===== src/rtl/spi_link_pkg.sv =====
`default_nettype none
// ============================================================================
//  Module      : spi_link_pkg
//  Description : Definitions shared by the board-to-board SPI link blocks
//                (receiver and master). Holds the link FSM state encoding,
//                the SPI mode and the width of the frame/error counters.
//  Revision    : 1.0 - initial release
// ============================================================================
package spi_link_pkg;

    localparam int SPI_MODE = 0;
    localparam int CNT_W    = 16;

    typedef enum logic [1:0] {
        IDLE   = 2'd0,
        SHIFT  = 2'd1,
        COMMIT = 2'd2
    } spi_state_t;

endpackage
`default_nettype wire


===== src/rtl/spi_edge_sync.sv =====
`default_nettype none
// ============================================================================
//  Module      : spi_edge_sync
//  Description : Multi-flop synchroniser for one asynchronous input followed
//                by a history flop. Reports the synchronised level and a
//                one-cycle change strobe; the direction of a change is the
//                new level (change & level = rise, change & ~level = fall).
//  Ports       : clk    - system clock
//                reset  - synchronous, active-high; loads RST_VAL everywhere
//                din    - asynchronous input
//                level  - synchronised value of din
//                toggle - high for one cycle when level differs from history
//  Revision    : 1.0 - initial release
// ============================================================================
module spi_edge_sync
    import spi_link_pkg::*;
#(
    parameter int   SYNC_STAGES = 2,
    parameter logic RST_VAL     = 1'b0
) (
    input  logic clk,
    input  logic reset,
    input  logic din,
    output logic level,
    output logic toggle
);

    logic [SYNC_STAGES-1:0] chain;
    logic                   hist;

    always_ff @(posedge clk) begin
        if (reset) begin
            chain <= {SYNC_STAGES{RST_VAL}};
            hist  <= RST_VAL;
        end else begin
            chain <= {chain[SYNC_STAGES-2:0], din};
            hist  <= chain[SYNC_STAGES-1];
        end
    end

    assign level  = chain[SYNC_STAGES-1];
    assign toggle = chain[SYNC_STAGES-1] ^ hist;

endmodule
`default_nettype wire


===== src/rtl/spi_multi_lane_rx.sv =====
`default_nettype none
// ============================================================================
//  Module      : spi_multi_lane_rx
//  Description : Multi-lane SPI (mode 0) slave receiver running entirely in
//                the system clock domain. SCK, SSEL and DATA_IN are
//                oversampled; NCH lanes of W bits are shifted in parallel,
//                the frame length is validated and all lanes are committed
//                to rx_out atomically. Bad-length frames are discarded.
//  Ports       : clk, reset      - system clock, synchronous active-high reset
//                en              - receive enable, only looked at in IDLE
//                SCK, SSEL       - SPI clock / active-low frame select
//                DATA_IN[NCH]    - one serial line per lane
//                rx_out[NCH*W]   - last good frame, lane k at [k*W +: W]
//                rdy             - one-cycle pulse when rx_out updates
//                frame_err       - one-cycle pulse when a frame is dropped
//                frame_cnt       - good frames since reset (wraps)
//                err_cnt         - bad frames since reset (saturates)
//  Revision    : 1.0 - initial release
// ============================================================================
module spi_multi_lane_rx
    import spi_link_pkg::*;
#(
    parameter int NCH         = 2,
    parameter int W           = 32,
    parameter int SYNC_STAGES = 2,
    parameter bit MSB_FIRST   = 1'b1
) (
    input  logic                 clk,
    input  logic                 reset,
    input  logic                 en,
    input  logic                 SCK,
    input  logic                 SSEL,
    input  logic [NCH-1:0]       DATA_IN,
    output logic [NCH*W-1:0]     rx_out,
    output logic                 rdy,
    output logic                 frame_err,
    output logic [CNT_W-1:0]     frame_cnt,
    output logic [CNT_W-1:0]     err_cnt
);

    localparam int              BC_W    = $clog2(W + 2);
    localparam logic [BC_W-1:0] BC_FULL = BC_W'(W);
    localparam logic [BC_W-1:0] BC_SAT  = BC_W'(W + 1);

    // ---------------------------------------------------------------- sync
    logic sck_lvl, sck_tog, ssel_lvl, ssel_tog;
    logic sck_rise, ssel_rise, ssel_fall;

    spi_edge_sync #(.SYNC_STAGES(SYNC_STAGES), .RST_VAL(1'b0)) u_sck_sync (
        .clk    (clk),
        .reset  (reset),
        .din    (SCK),
        .level  (sck_lvl),
        .toggle (sck_tog)
    );

    spi_edge_sync #(.SYNC_STAGES(SYNC_STAGES), .RST_VAL(1'b1)) u_ssel_sync (
        .clk    (clk),
        .reset  (reset),
        .din    (SSEL),
        .level  (ssel_lvl),
        .toggle (ssel_tog)
    );

    assign sck_rise  = sck_tog & sck_lvl;
    assign ssel_rise = ssel_tog & ssel_lvl;
    assign ssel_fall = ssel_tog & ~ssel_lvl;

    // DATA goes through the same depth as SCK so a bit is aligned with
    // the SCK rise that samples it; no edge detection is needed here.
    logic [NCH-1:0] data_sync [SYNC_STAGES];
    logic [NCH-1:0] data_s;

    always_ff @(posedge clk) begin
        if (reset) begin
            for (int i = 0; i < SYNC_STAGES; i++) data_sync[i] <= '0;
        end else begin
            data_sync[0] <= DATA_IN;
            for (int i = 1; i < SYNC_STAGES; i++) data_sync[i] <= data_sync[i-1];
        end
    end

    assign data_s = data_sync[SYNC_STAGES-1];

    // ---------------------------------------------------------- lane shift
    logic [NCH*W-1:0] shreg;
    logic [NCH*W-1:0] shreg_nxt;

    for (genvar k = 0; k < NCH; k++) begin : g_lane
        if (MSB_FIRST) begin : g_msb
            assign shreg_nxt[k*W +: W] = {shreg[k*W +: W-1], data_s[k]};
        end else begin : g_lsb
            assign shreg_nxt[k*W +: W] = {data_s[k], shreg[k*W+1 +: W-1]};
        end
    end

    // ----------------------------------------------------------------- FSM
    spi_state_t      state, state_nxt;
    logic [BC_W-1:0] bit_cnt;
    logic            fall_pend;
    logic            clear, shift_en, commit_ok, commit_bad;

    always_ff @(posedge clk) begin
        if (reset) state <= IDLE;
        else       state <= state_nxt;
    end

    always_comb begin
        state_nxt  = state;
        clear      = 1'b0;
        shift_en   = 1'b0;
        commit_ok  = 1'b0;
        commit_bad = 1'b0;
        case (state)
            IDLE: begin
                // fall_pend carries an SSEL fall that arrived during COMMIT
                if (en && (ssel_fall || fall_pend)) begin
                    state_nxt = SHIFT;
                    clear     = 1'b1;
                end
            end
            SHIFT: begin
                if (ssel_fall) begin
                    clear = 1'b1;
                end else begin
                    // a coincident SCK rise is shifted before the frame ends
                    shift_en = sck_rise;
                    if (ssel_rise) state_nxt = COMMIT;
                end
            end
            COMMIT: begin
                state_nxt = IDLE;
                if (bit_cnt == BC_FULL) commit_ok  = 1'b1;
                else                    commit_bad = 1'b1;
            end
            default: state_nxt = IDLE;
        endcase
    end

    // ------------------------------------------------------------ datapath
    always_ff @(posedge clk) begin
        if (reset) begin
            bit_cnt   <= '0;
            shreg     <= '0;
            fall_pend <= 1'b0;
            rx_out    <= '0;
            rdy       <= 1'b0;
            frame_err <= 1'b0;
            frame_cnt <= '0;
            err_cnt   <= '0;
        end else begin
            rdy       <= commit_ok;
            frame_err <= commit_bad;
            fall_pend <= (state == COMMIT) && ssel_fall;

            if (clear) begin
                bit_cnt <= '0;
                shreg   <= '0;
            end else if (shift_en) begin
                shreg <= shreg_nxt;
                if (bit_cnt != BC_SAT) bit_cnt <= bit_cnt + 1'b1;
            end

            if (commit_ok) begin
                rx_out    <= shreg;
                frame_cnt <= frame_cnt + 1'b1;
            end

            if (commit_bad && (err_cnt != '1)) err_cnt <= err_cnt + 1'b1;
        end
    end

endmodule
`default_nettype wire


===== config.mk =====
export PLATFORM = ihp-sg13g2
export DESIGN_NAME = spi_multi_lane_rx
export DESIGN_NICKNAME = d
export VERILOG_FILES = /design/src/rtl/spi_link_pkg.sv /design/src/rtl/spi_edge_sync.sv /design/src/rtl/spi_multi_lane_rx.sv
export SDC_FILE = /design/constraint.sdc
export NUM_CORES = 1
export LEC_CHECK = 0
export BUFFER_PORTS_ARGS = -buffer_cell sg13g2_buf_1
export CAP_MARGIN = 0
export CORE_MARGIN = 22
export CORE_UTILIZATION = 52
export DETAILED_ROUTE_END_ITERATION = 16
export HOLD_SLACK_MARGIN = 0.06
export PLACE_DENSITY = 0.78
export SLEW_MARGIN = 20
export SYNTH_ARGS = -nofsm -noshare
export SYNTH_HDL_FRONTEND = slang
export SYNTH_SLANG_ARGS = --single-unit

===== constraint.sdc =====
create_clock -name clk -period 1.22 [get_ports clk]
set_input_delay 0.122 -clock clk [delete_from_list [all_inputs] [get_ports clk]]
set_output_delay 0.122 -clock clk [all_outputs]
set_load 0.03 [all_outputs]

### After elaboration in Yosys (flattened, before gate mapping)

Memories as Yosys holds them, arrays and structs flattened. A register that Yosys moved wholly into a read port is not among the register bits.
Index checks and enable logic that the tools add are counted.

| storage, ports and cells | value |
|---|---|
| bits in latches | 0 |
| input port bits | 7 |
| memories kept | 1 |
| output and inout bits | 98 |
| flip-flop bits (word level) | 177 |
| word-level logic and storage cells | 59 |
| memory bits (read-only) | 0 |
| bits in writable memories | 4 |

Memory list:

| memory | words | bits a word | rd ports | clocked after memory_dff | write ports | line | text |
|---|---|---|---|---|---|---|---|
| data_sync | 2 | 2 | 2 | 1 | 2 | spi_multi_lane_rx.sv:71 | `logic [NCH-1:0] data_sync [SYNC_STAGES];` |

| operators by class | value |
|---|---|
| muxes and demuxes | 18 |
| magnitude comparators | 0 |
| reductions and logical operators | 8 |
| multiply operators | 0 |
| bitwise operators | 8 |
| add/subtract/negate cells | 3 |
| shift-type cells | 0 |
| equality and inequality tests | 8 |
| div/mod/pow operators | 0 |

Operator list:

| kind | count |
|---|---|
| $add 16x1->16 const B | 2 |
| $ne 16x16->1 const B | 1 |
| $mux 1 | 11 |
| $mux 2 | 5 |
| $add 6x1->6 const B | 1 |
| $eq 6x6->1 const B | 1 |
| $ne 2x2->1 const B | 3 |
| $ne 6x6->1 const B | 1 |
| $pmux 2 s2 | 1 |
| $and 1x1->1 | 3 |
| $logic_and 1x1->1 | 3 |
| $reduce_and 3->1 | 1 |
| $eq 2x1->1 const B | 1 |
| $eq 2x2->1 const B | 1 |
| $logic_not 2->1 | 1 |
| $or 1x1->1 | 2 |
| $pmux 1 s2 | 1 |
| $reduce_and 2->1 | 1 |
| $reduce_or 2->1 | 1 |
| $xor 1x1->1 | 2 |
| $logic_or 1x1->1 | 1 |
| $not 1->1 | 1 |

### Longest topological paths before layout

Gate-level depths: netlist of the first run.

| depth | value |
|---|---|
| word-level depth | 7 |
| depth in mapped cells | 9 |
| gate-level depth less buffers | 5 |

### Hierarchy

From an unflattened synthesis of the first run, not the netlist that was laid out.

| unflattened totals | value |
|---|---|
| cell total of the unflattened synthesis | 809 |
| area, all modules | 14197.6 um^2 |

Modules (own cells, without submodules):

| module | area each (um^2) | times used | seq. area each (um^2) | cells each |
|---|---|---|---|---|
| spi_multi_lane_rx | 13805.7 | 1 | 8573.0 | 793 |
| spi_edge_sync | 196.0 | 2 | 147.0 | 8 |

### Worst setup path after synthesis of the first run

OpenSTA, ideal clock, no wires.

| timing path | value |
|---|---|
| path type | flip-flop to flip-flop |
| start point | register frame_cnt[1] |
| end point | register frame_cnt[15] |
| buffers on the path | 1 |
| setup time | 0.126 ns |
| cell stages (with the launch flop) | 7 |
| clock period less this slack | 1.333 ns |
| arrival time | 1.207 ns |
| required time | 1.094 ns |
| path slack | -0.113 ns |
| cell sequence | dfrbpq_1 -> and4_1 -> and4_1 -> buf_1 -> nand4_1 -> or3_1 -> a21oi_1 |

| on the way | value |
|---|---|
| longest elaborated chain between the ends | 1 |

Ends and longest elaborated chain:

| element | line | text |
|---|---|---|
| start: declaration | spi_multi_lane_rx.sv:37 | `output logic [CNT_W-1:0] frame_cnt,` |
| start signal: assignment | spi_multi_lane_rx.sv:166 | `frame_cnt <= frame_cnt + 1'b1;` |
| $add 16x1->16 | spi_multi_lane_rx.sv:166 |  |

No other way between the ends.
A chain may end at the register's enable or synchronous reset.

### Worst setup path after layout of the first run

| timing path | value |
|---|---|
| start point | register bit_cnt[1] |
| end point | register err_cnt[8] |

| on the way | value |
|---|---|
| longest elaborated chain between the ends | 4 |

Ends and longest elaborated chain:

| element | line | text |
|---|---|---|
| start: declaration | spi_multi_lane_rx.sv:99 | `logic [BC_W-1:0] bit_cnt;` |
| start signal: assignment | spi_multi_lane_rx.sv:161 | `if (bit_cnt != BC_SAT) bit_cnt <= bit_cnt + 1'b1;` |
| $eq 6x6->1 | spi_multi_lane_rx.sv:133 | `if (bit_cnt == BC_FULL) commit_ok = 1'b1;` |
| $mux 1 | spi_multi_lane_rx.sv:133 |  |
| $mux 1 | spi_multi_lane_rx.sv:114 | `case (state)` |
| $logic_and 1x1->1 | spi_multi_lane_rx.sv:169 | `if (commit_bad && (err_cnt != '1)) err_cnt <= err_cnt + 1'b1;` |
| end signal: assignment | spi_multi_lane_rx.sv:169 |  |
| end: declaration | spi_multi_lane_rx.sv:38 | `output logic [CNT_W-1:0] err_cnt` |

No other way between the ends.

==> flow_summary.ini, run 1 <==
[worst_setup_path]
required_ns = 1.46
critPathKind = register to register
slowest_stage = or4_1
reg2regPathDepth = 9
end_kind = register
cp_common_cell = buf_2
worstPathMaxFanout = 6
cp.arrival_ns = 1.48
cp.depth = 9
max_stage_delay_ns = 0.23
crit_family = simple AND/OR/NAND/NOR gates
critPathLaunchType = register
path_cells = or4_1 -> buf_2 -> or2_1 -> buf_2 -> nand3_1 -> buf_4 -> buf_2 -> o21ai_1 -> a21oi_1
path_buf_inv = 4
crit_start = bit_cnt[1]
rrSetupSlack_ns = -0.02
r2r_start = bit_cnt[1]

[synthesis]
syn_area_per_cell_um2 = 17.58
synth_compound_area_frac = 0.09897
synth_top_area_cell = dfrbpq_1
synth_seq_cells = 181
synth_xor_area_frac = 0.02356
synth_ff_type = dfrbpq_1
seq_area_frac_synth = 0.6257
synthSimpleGateAreaFrac = 0.2124
synth_area_mm2 = 0.01417
ys_top_cells_by_area = dfrbpq_1 63%, nand2_1 14%, a21oi_1 9.0%
yosysWarnings = 2
syn_inst = 806
synth_top_cell_area_share = 0.6257
synth_comb_area_leader = simple AND/OR/NAND/NOR gates
muxShareOfSynthArea = 0.002561
yosysUniqueCellTypes = 29

[clocking]
clkTransAtPathRegs_ns = 0.03
cts_tree = built
clock_latency_ns = 0.38
htreeDepth = 5
clock_sinks = 181
numCtsBuffers = 49
clockBufferDepth = 3
cts_root_buf = buf_8

[global_route]
grt_pass1_vias = 6413
overflow = 0
antenna_found_initial = 0
globalRoutemetal2Util = 0.2088
metal3_usage = 0.1115
grt_max_degree = 17
grtUsageTotal = 0.07740
grtUsagemetal4 = 0.0004987
grt_pass1_wl_um = 40480
top_usage_layer = Metal2

[floorplanning]
io_pins = 105
die_x_um = 209.1
start_util = 0.5295
core-area_mm2 = 0.02676
n_tap_cell = 0
dieArea_mm2 = 0.04371
die_y_um = 209.1
row_count = 43

[route]
wl_metal3_um = 10100
num_vias = 6346
metal2_length_um = 14970
drtIter0Drc = 320
wl_per_cell_um = 20.95
vias_per_cell = 5.168
drc = 0
drt_first_pass_iters = 4
ant_nets = 0
dr_wl_metal4_um = 578
routed_wirelength_um = 25730

[placed_design]
io_buffers = 104
place_area_mm2 = 0.01675
gp_congestion = 0.5192
post-dp-hpwl_um = 19230
place_ws_ns = -0.03315

[finish]
nets = 1226
multi_input_area_mm2 = 0.004890
utilization = 0.7078
drive_gt1_frac = 0.1140
fill_cells = 1192
n_antenna_cell = 0
final_cell_area_mm2 = 0.01894
area_growth_pct = 33.67
seq_area_mm2 = 0.008880

[timing]
finalHoldViolCount = 0
fmax_mhz = 806.2
maxSlewHeadroom = 0.9191
fin_setup_tns_ns = -0.05098
setup_slack_ns = -0.02035
period_minus_slack_ns = 1.240
drv_fanout = 1
setup_viol = 4
maxSlewViolCount = 0
worstMarginPinSlew_ns = 0.2029
fin_crit_sh = 1.017
rsz0062_at_grt = true
fin_worst_skew_ns = 0.01508

[pwr]
p_total_w = 0.01400
clock_power_share = 0.411
power_frac_comb = 0.014
switching_share = 0.1421
p_per_area_mw_per_mm2 = 738.8
p_switching_w = 0.001988
leakage_nw = 610.8
intPower_w = 0.01201
ir_drop_mv = 23.44
seq_power_share = 0.575

[min_path]
min_path_cells = 1
worstHoldPathType = register to register
min-delay-start = u_sck_sync.chain[0]

[run_status]
violations = fanout limit, setup timing
status = finished, violations left

[run]
drv_cap = 0
[worst paths after layout]
| kind | end |
|---|---|
| max | err_cnt[8] |
| min | u_sck_sync.chain[1] |
| max reg2reg | err_cnt[8] |
| min reg2reg | u_sck_sync.chain[1] |
[cell usage in the layout (no fill, tap or decap), drive strengths merged]
cell         count
dlygate4sd3      6
nand4           13
xnor2            7
inv             21
nand3b           3
and3             5
nor2b           11
a21oi          140
a22oi            1
a21o             1
o21ai           12
xor2            16
or4              1
nand2b           4
nand3           11
buf            283
and2             5
mux2             2
nor2            34
or2              4
nor4             1
tiehi          181
nor3             5
dfrbpq         181
or3              5
and4             9
nand2          266
[per-layer routing]
metal	vias to the layer above	part of all wire
Metal3	106	0.39
Metal1	3459	-
Metal5	-	0.0033
Metal2	2777	0.58
Metal4	4	0.022
[through the flow]
stage | hold slack (ns) | instances
2_1_floorplan | 0.2121 | 986
3_3_place_gp | 0.2486 | 1140
3_5_place_dp | 0.2483 | 1141
4_1_cts | 0.2487 | 1208
5_1_grt | 0.2449 | 1228
6_report | 0.2448 | 1228
[area by class of cell]
type / instances / area share
Sequential cell: 181 / 0.4688
Multi-Input combinational cell: 556 / 0.2581
Timing Repair Buffer: 240 / 0.1183
Clock buffer: 49 / 0.07941
Inverter: 10 / 0.002874
Clock inverter: 11 / 0.003161
Tie cell: 181 / 0.06935
[logic make-up (layout without fill, tap and decap cells)]
| kind of cell | Yosys count | after routing |
|---|---|---|
| AO/OA/AOI/OAI | 154 | 154 |
| XOR/XNOR | 23 | 23 |
| buffers and inverters | 68 | 310 |
| flip-flops | 181 | 181 |
| multiplexers | 2 | 2 |
| other | 1 | 181 |
| AND/OR/NAND/NOR | 377 | 377 |
[flip-flops by register name (all words and copies together), names as in the netlist]
signal and cells:
data_sync 4, u_ssel_sync.hist 1, u_sck_sync.chain 2, u_sck_sync.hist 1, frame_cnt 16, state 2, err_cnt 16, shreg 64
frame_err 1, rx_out 64, fall_pend 1, rdy 1, bit_cnt 6, u_ssel_sync.chain 2
[synth_stat cells, types with 7 or more instances]
cell type / number
buf_1: 43
nor2_1: 34
a21oi_1: 140
nand3_1: 11
and4_1: 9
buf_2: 13
inv_1: 10
o21ai_1: 12
nor2b_1: 11
nand2_1: 266
xor2_1: 16
xnor2_1: 7
nand4_1: 13
dfrbpq_1: 181
[what timing repair did]
item                                    in CTS  in global routing
pin swaps                                    3                 22
setup buffers                                1                 21
resized for setup                            5                 69
endpoints found under the setup margin      30                132
hold buffers                                 6                  0
endpoints found under the hold margin        6                  0
[power by group through the flow]
stage | logic [W] | clock network [W] | registers (W)
after floorplan | 0.000121 | 0 | 0.00811
after global placement | 0.000167 | 0 | 0.00811
after detailed placement | 0.000169 | 0 | 0.00811
after CTS | 0.000182 | 0.00581 | 0.00804
after global routing | 0.000226 | 0.00607 | 0.00804
final | 0.000198 | 0.00575 | 0.00805
Power figures use the tool's default switching activity.
==> run 2: changes to the inputs <==
--- a/config.mk
+++ b/config.mk
@@ -8,10 +8,10 @@
 export BUFFER_PORTS_ARGS = -buffer_cell sg13g2_buf_1
 export CAP_MARGIN = 0
 export CORE_MARGIN = 22
-export CORE_UTILIZATION = 52
+export CORE_UTILIZATION = 45
 export DETAILED_ROUTE_END_ITERATION = 16
 export HOLD_SLACK_MARGIN = 0.06
-export PLACE_DENSITY = 0.78
+export PLACE_DENSITY = 0.69
 export SLEW_MARGIN = 20
 export SYNTH_ARGS = -nofsm -noshare
 export SYNTH_HDL_FRONTEND = slang
==> run 2 against run 1 <==
Compared with the run above:
- the flow finishes with violations (fanout limit)
- first-iteration DRC count fell by 26%
- combinational power is essentially flat
- worst setup slack improved by 0.045 ns
- critical path type unchanged
- critical endpoint is now frame_cnt[3]
- highest routed layer is now Metal4
==> flow_summary.ini, run 2 (same netlist as run 1, synthesis figures left out) <==
[run_status]
status = finished, violations left
violations = fanout limit

[min_path]
worstHoldPathType = register to register
min_path_cells = 1

[worst_setup_path]
crit-reg2reg-capture = frame_cnt[3]
required_ns = 1.47
max_stage_delay_ns = 0.23
cp.depth = 8
path_cells = or4_1 -> nor3_2 -> buf_2 -> buf_8 -> buf_1 -> and4_1 -> xnor2_1 -> nor2_1
r2r_start = bit_cnt[4]
end_kind = register
worstPathMaxFanout = 6
cp.arrival_ns = 1.45
critPathLaunchType = register
critPathKind = register to register
reg2regPathDepth = 8
rrSetupSlack_ns = 0.02
crit_start = bit_cnt[4]
crit_end = frame_cnt[3]
slowest_stage = or4_1
path_buf_inv = 3
crit_family = simple AND/OR/NAND/NOR gates

[route]
ant_nets = 0
routed_wirelength_um = 24800
drt_first_pass_iters = 4
vias_per_cell = 5.058
drc = 0
num_vias = 6221
drtIter0Drc = 237
wl_per_cell_um = 20.17

[timing]
maxSlewViolCount = 0
maxSlewHeadroom = 0.9219
fmax_mhz = 836.5
fin_crit_sh = 0.9798
rsz0062_at_grt = true
fin_worst_skew_ns = 0.01543
worstMarginPinSlew_ns = 0.1959
finalHoldViolCount = 0
period_minus_slack_ns = 1.195
fin_setup_tns_ns = 0
drv_fanout = 1
setup_viol = 0

[placed_design]
place_inst = 1151
post-dp-hpwl_um = 18630
gp_congestion = 0.5060
io_buffers = 104

[finish]
fill_cells = 1608
drive_gt1_frac = 0.09593
layout_commonest_cell = nand2_1
final_cells = 1230
area_growth_pct = 32.79
layout_common_cells = 266 x nand2_1, 181 x tiehi, 181 x buf_1
n_antenna_cell = 0
nets = 1228
top_regs = rx_out (64), shreg (64)

[pwr]
p_total_w = 0.01404
ir_drop_mv = 13.93
p_per_area_mw_per_mm2 = 746.0
leakage_nw = 852.8

[floorplanning]
die_y_um = 221.5
core-area_mm2 = 0.03080
die_x_um = 221.5
n_tap_cell = 0
dieArea_mm2 = 0.04904
start_util = 0.4601
io_pins = 105
row_count = 46

[global_route]
grt_max_degree = 17
antenna_found_initial = 0
overflow = 0
grt_pass1_vias = 6413
grtUsageTotal = 0.06881
grt_pass1_wl_um = 39770

[clocking]
cts_tree = built
clock_sinks = 181
htreeDepth = 5
numCtsBuffers = 49
clockBufferDepth = 3
cts_root_buf = buf_8
clkTransAtPathRegs_ns = 0.03
clock_latency_ns = 0.38

[run]
drv_cap = 0
## run 2: changes by cell type in the layout (fill, tap and decap cells not counted), moves of 5 or more
cell / change
buf_4: +8
nand2_2: -8
a21oi_1: +5
a21oi_2: -5
buf_2: -5
nand2_1: +8
## run 2: stage by stage
step | util | area, um^2 | hold slack [ns] | setup WS (ns)
final | 0.6110 | 18820 | 0.2631 | 0.02459
after global routing | 0.6110 | 18820 | 0.2565 | -0.07157
after CTS | 0.6045 | 18620 | 0.2536 | -0.008954
after detailed placement | 0.5491 | 16910 | 0.2599 | -0.05321
after global placement | 0.5489 | 16900 | 0.2506 | 0.005672
after floorplan | - | 15490 | 0.2121 | -0.006510
## run 2: what timing repair did
item                       CTS  global route
hold endpoints to repair     7             0
pin swaps                    2            12
setup endpoints to repair   51           109
setup buffers                3            10
resized for setup            5            25
hold buffers                 6             0
## run 2: final cells by class
class | count | area [um^2] | area share
tie cells | 181 | 1314 | 0.06981
inverters | 10 | 54.43 | 0.002893
multi-input cells | 556 | 4808 | 0.2555
flip-flops and latches | 181 | 8876 | 0.4717
clock buffers | 49 | 1504 | 0.07993
clock inverters | 11 | 59.88 | 0.003182
repair buffers | 242 | 2201 | 0.1170
## run 2: report_power, final
part	total [W]	switching, W	internal, W
registers	0.00804	0.00000348	0.00804
clock network	0.00580	0.00188	0.00392
logic	0.000197	0.000143	0.0000537
total	0.0140	0.00203	0.0120
## run 2: worst min path at each step
stage / end / slack (ns) / start
5_1_grt: u_sck_sync.chain[0] / 0.26 / SCK
3_5_place_dp: data_sync[1][0] / 0.26 / data_sync[0][0]
4_1_cts: data_sync[0][0] / 0.25 / DATA_IN[0]
2_1_floorplan: data_sync[0][0] / 0.21 / DATA_IN[0]
3_3_place_gp: data_sync[1][0] / 0.25 / data_sync[0][0]
6_report: u_sck_sync.chain[1] / 0.26 / u_sck_sync.chain[0]
## run 2: per-layer routing
layer,up-vias,global-route usage,wire [um]
Metal5,-,0,0
Metal4,0,0.0007282,338
Metal3,76,0.1020,10240
Metal2,2691,0.1818,14230
Metal1,3454,-,-
==> run 3: changes to the inputs <==
--- a/config.mk
+++ b/config.mk
@@ -5,13 +5,15 @@
 export SDC_FILE = /design/constraint.sdc
 export NUM_CORES = 1
 export LEC_CHECK = 0
+export ABC_AREA = 1
 export BUFFER_PORTS_ARGS = -buffer_cell sg13g2_buf_1
 export CAP_MARGIN = 0
 export CORE_MARGIN = 22
 export CORE_UTILIZATION = 45
 export DETAILED_ROUTE_END_ITERATION = 16
 export HOLD_SLACK_MARGIN = 0.06
-export PLACE_DENSITY = 0.69
+export PLACE_DENSITY = 0.7
+export REMOVE_ABC_BUFFERS = 1
 export SLEW_MARGIN = 20
 export SYNTH_ARGS = -nofsm -noshare
 export SYNTH_HDL_FRONTEND = slang
==> run 3 against run 2 <==
Compared with the run above:
- the run ends with fanout limit, setup timing unresolved
- sequential power about the same
- maximum frequency down 8.3%
- critical path depth up 5
- first-iteration DRC count up 0.84%
- wire length up 5.2%
- clock power down 0.7%
- clock skew down 0.012 ns
- combinational power up 26%
- power up 0.26%
==> flow_summary.ini, run 3 <==
[floorplanning]
die_y_um = 218.4
io_pins = 105
die_x_um = 218.4
core-area_mm2 = 0.02964
row_count = 45
dieArea_mm2 = 0.04768
n_tap_cell = 0
start_util = 0.4615

[synthesis]
synth_ff_type = dfrbpq_1
yosysUniqueCellTypes = 25
seq_area_frac_synth = 0.6482
syn_area_per_cell_um2 = 17.93
synth_area_mm2 = 0.01368
synth_common_cells = 181 x dfrbpq_1, 143 x a21oi_1, 132 x o21ai_1
ys_top_cells_by_area = dfrbpq_1 65%, a21oi_1 9.5%, o21ai_1 8.8%
synth_top_cell_area_share = 0.6482
syn_inst = 763
synth.most_common_cell = dfrbpq_1
synth_seq_cells = 181
synth_top_area_cell = dfrbpq_1
yosysWarnings = 2

[timing]
maxSlewHeadroom = 0.9134
period_minus_slack_ns = 1.303
maxSlewViolCount = 0
setup_slack_ns = -0.08344
fin_setup_tns_ns = -2.959
worstMarginPinSlew_ns = 0.2171
finalHoldViolCount = 0
setup_viol = 68
rsz0062_at_grt = true
fin_worst_skew_ns = 0.003675
fmax_mhz = 767.2
drv_fanout = 1
fin_crit_sh = 1.068

[global_route]
grtUsageTotal = 0.07144
grt_max_degree = 17
grt_pass1_wl_um = 40260
grt_pass1_vias = 6434
antenna_found_initial = 0
overflow = 0

[route]
drtIter0Drc = 239
drc = 0
drt_first_pass_iters = 4
ant_nets = 0
wl_per_cell_um = 20.76
vias_per_cell = 5.050
routed_wirelength_um = 26090
num_vias = 6348

[pwr]
intPower_w = 0.01205
ir_drop_mv = 12.05
p_total_w = 0.01407
clock_power_share = 0.409
power_frac_comb = 0.018
seq_power_share = 0.573
p_per_area_mw_per_mm2 = 703.6
leakage_nw = 755.5
p_switching_w = 0.002019
switching_share = 0.1435

[finish]
multi_input_area_mm2 = 0.004128
nets = 1255
layout_commonest_cell = buf_1
top_regs = rx_out (64), shreg (64)
area_growth_pct = 46.23
drive_gt1_frac = 0.1671
layout_common_cells = 218 x buf_1, 181 x tiehi, 170 x dfrbpq_1
seq_area_mm2 = 0.008887
fill_cells = 1393
n_antenna_cell = 0

[run]
drv_cap = 0

[run_status]
status = finished, violations left
violations = fanout limit, setup timing

[clocking]
numCtsBuffers = 49
cts_root_buf = buf_8
clock_sinks = 181
clock_latency_ns = 0.37
clockBufferDepth = 3
clkTransAtPathRegs_ns = 0.03
htreeDepth = 5
cts_tree = built

[worst_setup_path]
required_ns = 1.47
worstPathMaxFanout = 3
critPathKind = register to register
end_kind = register
cp.arrival_ns = 1.55
critPathLaunchType = register

[placed_design]
io_buffers = 104
post-dp-hpwl_um = 18660
gp_congestion = 0.5297

[min_path]
worstHoldPathType = primary input to register
-- run 3: cell types whose count changed in the layout (fill, tap and decap cells not counted), sizes merged, moves of 14 or more --
cell	before	now
nor3	5	31
xor2	16	2
nand2	266	36
o21ai	12	132
inv	21	113
buf	285	346
-- run 3: cell families (layout without fill, tap and decap cells) --
kind of cell	Yosys count	after routing	share of synthesized area
AO/OA/AOI/OAI	279	279	0.1865
XOR/XNOR	4	4	0.004245
flip-flops	181	181	0.6482
AND/OR/NAND/NOR	147	147	0.09378
other	1	181	0.0005306
buffers and inverters	151	465	0.06672
-- run 3: metrics by stage --
stage | hold WS, ns | setup WS, ns | instances | instance area, um^2 | util
global placement | 0.2490 | -0.02042 | 1144 | 16980 | 0.5730
floorplan | 0.1747 | -1.720 | 894 | 14630 | -
finish | 0.09857 | -0.08344 | 1257 | 20000 | 0.6749
CTS | 0.06287 | -0.06536 | 1234 | 19130 | 0.6454
detailed placement | 0.2478 | -0.05849 | 1144 | 16980 | 0.5730
global route | 0.08822 | -0.2235 | 1257 | 20000 | 0.6749
-- run 3: final cells by class --
class,count,share of cell area
timing repair buffer,303,0.1764
clock buffer,49,0.07520
tie,181,0.06568
sequential,181,0.4443
clock inverter,11,0.002993
inverter,102,0.02903
multi-input combinational,430,0.2064
-- run 3: final timing paths --
path | from | to | slack, ns | cells after the start
worst max-delay path | bit_cnt[3] | frame_cnt[11] | -0.08 | 13
worst min-delay path | reset | frame_cnt[5] | 0.1 | 3
worst max register to register | bit_cnt[3] | frame_cnt[11] | -0.08 | 13
worst min register to register | u_sck_sync.chain[0] | u_sck_sync.chain[1] | 0.25 | 1
-- run 3: layer usage --
| metal | global-route usage | routed length (um) | vias up |
|---|---|---|---|
| Metal3 | 0.1162 | 11250 | 90 |
| Metal2 | 0.1749 | 14340 | 2761 |
| Metal1 | - | - | 3497 |
| Metal5 | 0 | 0 | - |
| Metal4 | 0.001113 | 506 | 0 |
-- run 3: what timing repair did --
item | in CTS | in global routing
resized for setup | 43 | 102
endpoints found under the setup margin | 65 | 155
pin swaps | 18 | 37
endpoints found under the hold margin | 5 | 0
hold buffers | 6 | 0
setup buffers | 25 | 29
-- run 3: power groups by stage --
stage	combinational [W]	clock [W]	sequential, W
final	0.000248	0.00576	0.00807
after global routing	0.000280	0.00612	0.00806
after CTS	0.000232	0.00584	0.00806
after detailed placement	0.000220	0	0.00813
after global placement	0.000218	0	0.00813
after floorplan	0.000116	0	0.00813
-- run 3: worst max-delay path: stages, from the launching register on --
cell and delay (ns):
dfrbpq_2 0.19, nor3_2 0.09, nand3_1 0.13, nor2_2 0.10, nand2_2 0.07, nor2_2 0.07
nand2_2 0.07, nor2b_2 0.07, nand2_2 0.07, nor2_2 0.07, nand2_2 0.06, nor2b_2 0.08
and2_1 0.11, nor3_2 0.03
